$ cat src/rtl/acq_pkg.sv
// acq_pkg
// Shared definitions for the NMR receive acquisition controller:
//   - default widths for the dead-time/record counters, packed I/Q words
//     and the decimation factor
//   - depth of the small output FIFO
//   - state encoding of the acquisition sequencer (also exported on state_o)
package acq_pkg;

   localparam int CNT_W_DEF   = 16;
   localparam int DATA_W_DEF  = 64;
   localparam int DECIM_W_DEF = 8;
   localparam int FIFO_DEPTH  = 2;

   typedef enum logic [2:0] {
      ST_IDLE  = 3'd0,
      ST_ARMED = 3'd1,
      ST_DEAD  = 3'd2,
      ST_ACQ   = 3'd3,
      ST_FLUSH = 3'd4,
      ST_DONE  = 3'd5
   } acq_state_t;

endpackage

$ cat src/rtl/acq_fifo2.sv
// acq_fifo2
// Two-entry registered FIFO that decouples the filtered-word capture from the
// readout stream. The oldest entry always sits in a dedicated head register, so
// the stream data comes straight from a flop and stays put while the consumer
// stalls.
// Ports:
//   clk        system clock
//   rst_n      synchronous active-low reset (clears contents and count)
//   flush      drop all entries (takes priority over push/pop)
//   push       write push_data when not full
//   push_data  entry to store
//   pop        remove head entry when not empty
//   head       oldest entry
//   full       both entries occupied
//   empty      no entries
module acq_fifo2
   import acq_pkg::*;
#(
   parameter int WIDTH = 2 * DATA_W_DEF + 1
) (
   input  logic             clk,
   input  logic             rst_n,
   input  logic             flush,
   input  logic             push,
   input  logic [WIDTH-1:0] push_data,
   input  logic             pop,
   output logic [WIDTH-1:0] head,
   output logic             full,
   output logic             empty
);

   localparam logic [1:0] FULL_COUNT = 2'(FIFO_DEPTH);

   logic [WIDTH-1:0] tail;
   logic [1:0]       count;
   logic             do_push;
   logic             do_pop;

   assign full    = (count == FULL_COUNT);
   assign empty   = (count == 2'd0);
   assign do_push = push && !full;
   assign do_pop  = pop && !empty;

   // Head/tail shift structure: a pop moves tail into head, a push lands in
   // whichever slot is the first free one after any simultaneous pop.
   always_ff @(posedge clk) begin
      if (!rst_n) begin
         head  <= '0;
         tail  <= '0;
         count <= 2'd0;
      end else if (flush) begin
         count <= 2'd0;
      end else begin
         case ({do_push, do_pop})
            2'b10: begin
               if (count == 2'd0) head <= push_data;
               else               tail <= push_data;
               count <= count + 2'd1;
            end
            2'b01: begin
               head  <= tail;
               count <= count - 2'd1;
            end
            2'b11: begin
               if (count == 2'd1) begin
                  head <= push_data;
               end else begin
                  head <= tail;
                  tail <= push_data;
               end
            end
            default: ;
         endcase
      end
   end

endmodule

$ cat src/rtl/acq_controller.sv
// acq_controller
// Sequences one NMR receive acquisition: armed by the host, started by the
// end-of-pulse trigger, waits out the ring-down dead time, enables the
// mixer/FIR datapath, keeps one of every decim filtered I/Q words and streams
// a fixed-length record out over valid/ready.
// Ports:
//   clk, rst_n                 clock, synchronous active-low reset
//   arm_i, abort_i, trig_i     host arm, abort, pulse-programmer trigger
//   dead_time_i, acq_len_i,
//   decim_i                    record configuration, latched on accepted arm
//   dds_val_o                  datapath enable
//   filter_valid_i, data_i_i,
//   data_q_i                   filtered datapath words
//   m_valid_o, m_ready_i,
//   m_data_o ({Q,I}), m_last_o output record stream
//   busy_o, done_o, overflow_o,
//   state_o                    status and debug
module acq_controller
   import acq_pkg::*;
#(
   parameter int CNT_W   = CNT_W_DEF,
   parameter int DATA_W  = DATA_W_DEF,
   parameter int DECIM_W = DECIM_W_DEF
) (
   input  logic                clk,
   input  logic                rst_n,
   input  logic                arm_i,
   input  logic                abort_i,
   input  logic                trig_i,
   input  logic [CNT_W-1:0]    dead_time_i,
   input  logic [CNT_W-1:0]    acq_len_i,
   input  logic [DECIM_W-1:0]  decim_i,
   output logic                dds_val_o,
   input  logic                filter_valid_i,
   input  logic [DATA_W-1:0]   data_i_i,
   input  logic [DATA_W-1:0]   data_q_i,
   output logic                m_valid_o,
   input  logic                m_ready_i,
   output logic [2*DATA_W-1:0] m_data_o,
   output logic                m_last_o,
   output logic                busy_o,
   output logic                done_o,
   output logic                overflow_o,
   output logic [2:0]          state_o
);

   localparam logic [CNT_W-1:0]   CNT_ONE = CNT_W'(1);
   localparam logic [DECIM_W-1:0] DEC_ONE = DECIM_W'(1);

   acq_state_t         state;
   acq_state_t         state_next;
   logic [CNT_W-1:0]   cfg_dead;
   logic [CNT_W-1:0]   cfg_len;
   logic [DECIM_W-1:0] cfg_decim;
   logic [CNT_W-1:0]   dead_cnt;
   logic [CNT_W-1:0]   kept_cnt;
   logic [DECIM_W-1:0] phase;

   logic accept_arm;
   logic abort_hit;
   logic keep;
   logic last_keep;
   logic fifo_full;
   logic fifo_empty;
   logic fifo_pop;

   // Abort only matters once a record is in progress; in IDLE it is a no-op.
   assign accept_arm = arm_i && (acq_len_i != '0);
   assign abort_hit  = abort_i && (state != ST_IDLE);
   assign keep       = (state == ST_ACQ) && filter_valid_i && (phase == '0) && !abort_hit;
   assign last_keep  = keep && (kept_cnt == cfg_len - CNT_ONE);
   assign fifo_pop   = m_valid_o && m_ready_i;

   // State register plus the registered status outputs, all derived from the
   // upcoming state so they line up with state_o.
   always_ff @(posedge clk) begin
      if (!rst_n) begin
         state     <= ST_IDLE;
         dds_val_o <= 1'b0;
         busy_o    <= 1'b0;
         done_o    <= 1'b0;
      end else begin
         state     <= state_next;
         dds_val_o <= (state_next == ST_ACQ);
         busy_o    <= (state_next != ST_IDLE);
         done_o    <= (state_next == ST_DONE);
      end
   end

   // Next-state logic. A trigger in the arm cycle is ignored because the
   // controller is still in IDLE then; a zero dead time skips DEAD entirely.
   always_comb begin
      state_next = state;
      case (state)
         ST_IDLE:  if (accept_arm) state_next = ST_ARMED;
         ST_ARMED: if (trig_i) state_next = (cfg_dead == '0) ? ST_ACQ : ST_DEAD;
         ST_DEAD:  if (dead_cnt == cfg_dead - CNT_ONE) state_next = ST_ACQ;
         ST_ACQ:   if (last_keep) state_next = ST_FLUSH;
         ST_FLUSH: if (fifo_empty) state_next = ST_DONE;
         ST_DONE:  state_next = ST_IDLE;
         default:  state_next = ST_IDLE;
      endcase
      if (abort_hit) state_next = ST_IDLE;
   end

   // Configuration, counters and the sticky overflow flag. Counters are
   // re-zeroed while ARMED so every record starts from a clean phase; a kept
   // word that finds the FIFO full still counts towards the record length.
   always_ff @(posedge clk) begin
      if (!rst_n) begin
         cfg_dead   <= '0;
         cfg_len    <= '0;
         cfg_decim  <= '0;
         dead_cnt   <= '0;
         kept_cnt   <= '0;
         phase      <= '0;
         overflow_o <= 1'b0;
      end else begin
         if (state == ST_IDLE && accept_arm) begin
            cfg_dead   <= dead_time_i;
            cfg_len    <= acq_len_i;
            cfg_decim  <= (decim_i == '0) ? DEC_ONE : decim_i;
            overflow_o <= 1'b0;
         end
         if (state == ST_ARMED) begin
            dead_cnt <= '0;
            kept_cnt <= '0;
            phase    <= '0;
         end
         if (state == ST_DEAD) dead_cnt <= dead_cnt + CNT_ONE;
         if (state == ST_ACQ && filter_valid_i)
            phase <= (phase == cfg_decim - DEC_ONE) ? '0 : phase + DEC_ONE;
         if (keep) kept_cnt <= kept_cnt + CNT_ONE;
         if (keep && fifo_full) overflow_o <= 1'b1;
      end
   end

   acq_fifo2 #(
      .WIDTH(2 * DATA_W + 1)
   ) u_fifo (
      .clk      (clk),
      .rst_n    (rst_n),
      .flush    (abort_hit),
      .push     (keep),
      .push_data({last_keep, data_q_i, data_i_i}),
      .pop      (fifo_pop),
      .head     ({m_last_o, m_data_o}),
      .full     (fifo_full),
      .empty    (fifo_empty)
   );

   assign m_valid_o = !fifo_empty;
   assign state_o   = state;

endmodule
$ cat config.mk
export PLATFORM = asap7
export DESIGN_NAME = acq_controller
export DESIGN_NICKNAME = d
export VERILOG_FILES = /design/src/rtl/acq_pkg.sv /design/src/rtl/acq_fifo2.sv /design/src/rtl/acq_controller.sv
export SDC_FILE = /design/constraint.sdc
export NUM_CORES = 1
export LEC_CHECK = 0
export ABC_AREA = 1
export CORE_MARGIN = 2.5
export CORE_UTILIZATION = 55
export CORNER = TC
export DETAILED_ROUTE_END_ITERATION = 10
export DONT_BUFFER_PORTS = 1
export PLACE_DENSITY_LB_ADDON = 0.1
export REMOVE_ABC_BUFFERS = 1
export SYNTH_ARGS = -nofsm -noshare
export SYNTH_HDL_FRONTEND = slang
export SYNTH_SLANG_ARGS = --single-unit
$ cat constraint.sdc
# times in ps, capacitances in fF
create_clock -name clk -period 420 [get_ports clk]
set_input_delay 21 -clock clk [delete_from_list [all_inputs] [get_ports clk]]
set_output_delay 21 -clock clk [all_outputs]
set_load 1 [all_outputs]
# [Yosys cells after proc, flatten, opt, wreduce, memory -nomap -nowiden]
# Index checks and enable logic that the tools add are counted.
[word_totals] regBits=347 latch_bits=0 ramBits=0 romBits=0 in_bits=175 output_inout_bits=137 wordCells=97 memories=0
[op_classes] addsub=8 multipliers=0 n_div=0 n_lt_le_gt_ge=0 eq_ne=17 shifts=0 n_mux=24 bitwise_logic=2 reduce_logical=32
[op_table] cell="$mux W129" count=4
[op_table] cell="$pmux W129 S3" count=1
[op_table] cell="$pmux W129 S2" count=1
[op_table] cell="$mux W16" count=3
[op_table] cell="$add A16 B1 Y16 const B" count=2
[op_table] cell="$eq A16 B16 Y1" count=2
[op_table] cell="$mux W8" count=4
[op_table] cell="$sub A16 B1 Y16 const B" count=2
[op_table] cell="$mux W3" count=6
[op_table] cell="$logic_not A16 Y1" count=1
[op_table] cell="$logic_not A8 Y1" count=2
[op_table] cell="$reduce_bool A16 Y1" count=1
[op_table] cell="$pmux W3 S5" count=1
[op_table] cell="$reduce_bool A2 Y1" count=6
[op_table] cell="$logic_and A1 B1 Y1" count=11
[op_table] cell="$eq A3 B2 Y1 const B" count=3
[op_table] cell="$reduce_bool A3 Y1" count=3
[op_table] cell="$add A8 B1 Y8 const B" count=1
[op_table] cell="$eq A8 B8 Y1" count=1
[op_table] cell="$sub A8 B1 Y8 const B" count=1
[op_table] cell="$eq A2 B2 Y1 const B" count=3
[op_table] cell="$eq A3 B3 Y1 const B" count=2
[op_table] cell="$eq A2 B1 Y1 const B" count=2
[op_table] cell="$ne A2 B2 Y1 const B" count=2
[op_table] cell="other kinds (13)" count=18

# [Longest topological paths before layout]
[logic_depth] depth_word=9 depth_mapped=13 ltp_nobuf=13

# [Modules after synthesis]
# Synthesis repeated with hierarchy kept, for this count alone.
[hier_totals] hier_cells=2260 area_unflattened_um2=287.241
[by_module_without_submodules] module="acq_fifo2" n_inst=1 cells_each=1578 area_per_inst_um2=201.291 seq_area_each_um2=75.816
[by_module_without_submodules] module="acq_controller" n_inst=1 cells_each=682 area_per_inst_um2=85.949 seq_area_each_um2=25.369

# [Worst setup path after synthesis]
# No wires, ideal clock.
[synth_path] path_kind="reg2reg" startpoint="reg dead_cnt[1]" endpoint="reg dead_cnt[15]" setup_ps=20.5 arrival_ps=334.2 required_time_ps=399.5 setup_slack_ps=65.3 stages_incl_launch_ff=11 path_buffers=0 synth_period_minus_slack_ps=354.7 cell_sequence="DFFHQNx1 NOR2x1 AND3x1 NAND2x2 NOR3x1 NAND3x1 NOR3x1 NAND3x2 NOR3x1 AND2x2 NOR2x1"
[synth_between] elab_chain_len=2
[synth_rtl] item="from (decl)" line_no="acq_controller.sv:55" rtl="logic [CNT_W-1:0] dead_cnt;"
[synth_rtl] item="from (signal assigned)" line_no="acq_controller.sv:130" rtl="if (state == ST_DEAD) dead_cnt <= dead_cnt + CNT_ONE;"
[synth_rtl] item="$add A16 B1 Y16" line_no="acq_controller.sv:130"
[synth_rtl] item="$mux W16" line_no="acq_controller.sv:130"
# No other way between the ends.
# A chain may end at the register's enable or synchronous reset.

# [Worst setup path in the final report]
[layout_path] startpoint="reg state[1] (netlist: state_o[1])" endpoint="reg u_fifo.head[6]"
[layout_between] elab_chain_len=8 word_cells_on_any_way=16 cone_classes="5 x eq/ne; 1 x mux; 1 x bitwise; 9 x reduce/logical"
[layout_rtl] item="from (decl)" line_no="acq_controller.sv:50" rtl="acq_state_t state;"
[layout_rtl] item="from (signal assigned)" line_no="acq_controller.sv:83" rtl="state <= state_next;"
[layout_rtl] item="$eq A3 B2 Y1 / $reduce_bool A3 Y1 (equally long branches)" line_no="acq_controller.sv:70, acq_controller.sv:69"
[layout_rtl] item="$logic_and A1 B1 Y1 (on tied branches)" line_no="acq_controller.sv:70, acq_controller.sv:69"
[layout_rtl] item="$logic_and A1 B1 Y1 / $logic_not A1 Y1 (equally long branches)" line_no="acq_controller.sv:70" rtl="assign keep = (state == ST_ACQ) && filter_valid_i && (phase == '0) && !abort_hit;"
[layout_rtl] item="$logic_and A1 B1 Y1" line_no="acq_controller.sv:70"
[layout_rtl] item="$logic_and A1 B1 Y1" line_no="acq_fifo2.sv:41" rtl="assign do_push = push && !full;"
[layout_rtl] item="$eq A2 B2 Y1 / $eq A2 B1 Y1 (equally long branches)" line_no="acq_fifo2.sv:54" rtl="case ({do_push, do_pop})"
[layout_rtl] item="$ne A2 B1 Y1 (no source line) / $reduce_bool A3 Y1 (equally long branches)"
[layout_rtl] item="$reduce_and A3 Y1 (no source line)"
[layout_rtl] item="to (signal assigned)" line_no="acq_fifo2.sv:56" rtl="if (count == 2'd0) head <= push_data;"
[layout_rtl] item="to (signal assigned)" line_no="acq_fifo2.sv:61" rtl="head <= tail;"
[layout_rtl] item="to (signal assigned)" line_no="acq_fifo2.sv:66" rtl="head <= push_data;"
[layout_rtl] item="to (decl)" line_no="acq_fifo2.sv:27" rtl="output logic [WIDTH-1:0] head,"
# Parallel ways exist; a longest one is shown, timed or not.

==> flow_summary.json <==
{
  "cp-end-kind": "register",
  "via_count": 21700,
  "clock_latency_ps": 93,
  "die_h_um": 26.7,
  "cts.sinks": 347,
  "cp_max_fo": 63,
  "yosysSeqAreaShare_pct": 39.1,
  "hold_viol": 0,
  "clk_path_buf_depth": 3,
  "dpl.hpwl_um": 4200,
  "leakagePower_nw": 332,
  "yosys_register_bits": 347,
  "drv_slew": 0,
  "grt_pass1_vias": 18000,
  "cts_tree": "done",
  "fin_nets": 3078,
  "vdd_ir_drop_max_uv": 6810,
  "ios": 312,
  "final-setup-viol-count": 1,
  "row_count": 79,
  "io_buffers": 0,
  "numCtsBuffers": 20,
  "initial_core_util_pct": 56.2,
  "drc": 0,
  "firstDrtPassIters": 4,
  "clk_pin_slew_worst_paths_ps": 17,
  "die-area_um2": 712,
  "tightest_slew_ps": 292,
  "synth.distinct_cells": 38,
  "powerDensity_mw_per_mm2": 7000,
  "violations": "negative setup slack",
  "worstPathRequired_ps": 496,
  "finClkSkew_ps": 9.87,
  "viasPerCell": 7.04,
  "finalWeightedCongestion": 0.560,
  "start_kind": "register",
  "grt_pass1_wl_um": 9560,
  "fin_ws_ps": -2.34,
  "drive_gt1_share_pct": 44.8,
  "root_buffer": "BUFx8",
  "synth_top_area_cell": "DFFHQNx1",
  "fmax_mhz": 2370,
  "synthTopCellsByArea": "DFFHQNx1 (39%), NAND2x1 (12%), AO21x1 (9.4%)",
  "relSlewSlack_pct": 8.66,
  "core_area_um2": 461,
  "syn_to_final_growth_pct": 26.8,
  "hold_path_class": "in -> reg",
  "gr-total-overflow": 0,
  "worstPathArrival_ps": 498,
  "grtUsageTotal_pct": 10.2,
  "first_iter_violations": 591,
  "ant_nets": 0,
  "grt_max_degree": 218,
  "syn_area_per_cell_um2": 0.121,
  "die_w_um": 26.7,
  "wl_um": 6860,
  "antenna_cells": 0,
  "fin_crit_sh_pct": 101,
  "final.setup.tns_ps": -2.34,
  "syn_inst": 2134,
  "yosysWarnings": 1,
  "place_ws_ps": 28.8,
  "min_period_ps": 422,
  "h-tree-depth": 1,
  "drv_cap": 0,
  "post_drt_wl_per_cell_um": 2.23,
  "utilization_pct": 71.2,
  "synthesis.area_um2": 259,
  "status": "finished, violations left",
  "critPathKind": "reg -> reg",
  "nFillCells": 2113,
  "synth_top_area_share_pct": 39.1
}
-- critical path, cell delays in order, from the launching register on --
cell and delay (ps):
DFFHQNx2 76, AND2x4 30, AOI21x1 27, NOR3x2 39, INVx2 22, AO21x2 32
BUFx8 44, AO21x1 36, AO21x1 21, BUFx2 20, AND3x1 23
-- worst paths after layout --
check,startpoint,end,slack (ps),cells after the start
max,state_o[1],u_fifo.head[6],-2,10
min,data_i_i[61],u_fifo.head[61],3,5
max reg2reg,state_o[1],u_fifo.head[6],-2,10
min reg2reg,u_fifo.head[123],u_fifo.head[123],67,2
-- flip-flops by register name, summed over array words and instances (netlist names) --
signal        flops
u_fifo.head     129
u_fifo.tail     129
cfg_dead         16
cfg_len          16
dead_cnt         16
kept_cnt         16
cfg_decim         8
phase             8
state_o           3
u_fifo.count      2
busy_o            1
dds_val_o         1
done_o            1
overflow_o        1
-- metal layers --
metal / track usage, % / up-vias / routed length [um]
M6: 0 / 0 / 0
M1: - / 8433 / -
M5: 2.88 / 0 / 314
M2: 21.6 / 11500 / 2300
M3: 20.4 / 1504 / 3390
M7: 0 / - / 0
M4: 4.81 / 231 / 863
-- stage by stage --
stage               hold slack [ps]  area [um^2]  cells  total power, mW
floorplan                      21.9          246   1991             1.42
global placement               40.6          258   2207             1.43
detailed placement             40.8          258   2207             1.43
CTS                           -58.3          299   2693             2.23
global route               -0.00546          328   3074             2.34
finish                         2.91          328   3074             2.29
-- cells in the final DEF (no fill, tap or decap), types with 3 or more instances in the layout --
master | netlist | layout
BUFx10 | 0 | 3
OA21x2 | 55 | 55
AO21x1 | 277 | 274
NAND2x1 | 344 | 344
AO21x2 | 0 | 3
BUFx8 | 0 | 5
BUFx16f | 0 | 17
OA211x2 | 165 | 165
AND3x2 | 60 | 60
INVx1 | 356 | 356
BUFx2 | 88 | 827
NOR2x1 | 57 | 57
BUFx4f | 19 | 6
INVx2 | 9 | 8
BUFx24 | 0 | 4
NAND3x1 | 26 | 26
OAI22x1 | 5 | 5
NOR3x1 | 18 | 18
BUFx6f | 5 | 25
AND2x2 | 27 | 27
XNOR2x2 | 12 | 12
OR3x1 | 10 | 10
AND3x1 | 87 | 87
XOR2x2 | 32 | 32
OR4x1 | 5 | 5
NAND2x2 | 4 | 4
NOR2x2 | 4 | 4
AO32x1 | 8 | 8
BUFx3 | 29 | 36
AOI21x1 | 34 | 34
DFFHQNx1 | 347 | 346
OAI21x1 | 34 | 34
-- synthesized netlist by cell type --
| cell type | n |
|---|---|
| AO22x1 | 2 |
| AO21x1 | 277 |
| NAND2x2 | 4 |
| OAI21x1 | 34 |
| OR2x2 | 2 |
| AOI221x1 | 1 |
| INVx1 | 356 |
| NAND3x1 | 26 |
| AND2x2 | 27 |
| INVx2 | 9 |
| NOR3x1 | 18 |
| AOI21x1 | 34 |
| XNOR2x2 | 12 |
| NOR2x2 | 4 |
| OR4x1 | 5 |
| BUFx6f | 5 |
| NOR3x2 | 2 |
| AND4x1 | 2 |
| NAND2x1 | 344 |
| OA21x2 | 55 |
| BUFx3 | 29 |
| OR5x1 | 1 |
| DFFHQNx1 | 347 |
| OAI22x1 | 5 |
| NAND3x2 | 2 |
| XOR2x2 | 32 |
| BUFx12f | 2 |
| AND2x4 | 1 |
| AOI22x1 | 1 |
| BUFx4f | 19 |
| INVx4 | 1 |
| AND3x2 | 60 |
| NOR2x1 | 57 |
| AO32x1 | 8 |
| OA211x2 | 165 |
| OR3x1 | 10 |
| BUFx2 | 88 |
| AND3x1 | 87 |
-- power by group --
part	leakage [nW]	internal, mW	switching [mW]
logic	243	0.239	0.230
clock network	12.9	0.407	0.355
registers	76.3	1.03	0.0345
total	332	1.67	0.620
-- timing repair --
| action | in CTS | in global routing |
|---|---|---|
| endpoints found under the setup margin | 0 | 34 |
| hold endpoints to repair | 328 | 211 |
| setup buffers | 0 | 5 |
| hold buffers | 451 | 374 |
-- logic make-up after synthesis --
| family | after synthesis | synth area share (%) |
|---|---|---|
| and+or+nand+nor | 652 | 24.2 |
| AOI/OAI and AO/OA | 582 | 22.9 |
| buffers and inverters | 509 | 11.1 |
| xor gates and xnor gates | 44 | 2.73 |
| DFF | 347 | 39.1 |
-- final cells by class --
cell class	count	area (um^2)	area share [%]
Clock inverter	2	0.481	0.147
Clock buffer	33	8.18	2.49
Sequential cell	347	101	30.9
Inverter	366	16.2	4.94
Tap cell	158	4.61	1.40
Multi-Input combinational cell	1278	129	39.3
Timing Repair Buffer	890	68.3	20.8
(Power assumes the default switching activity.)
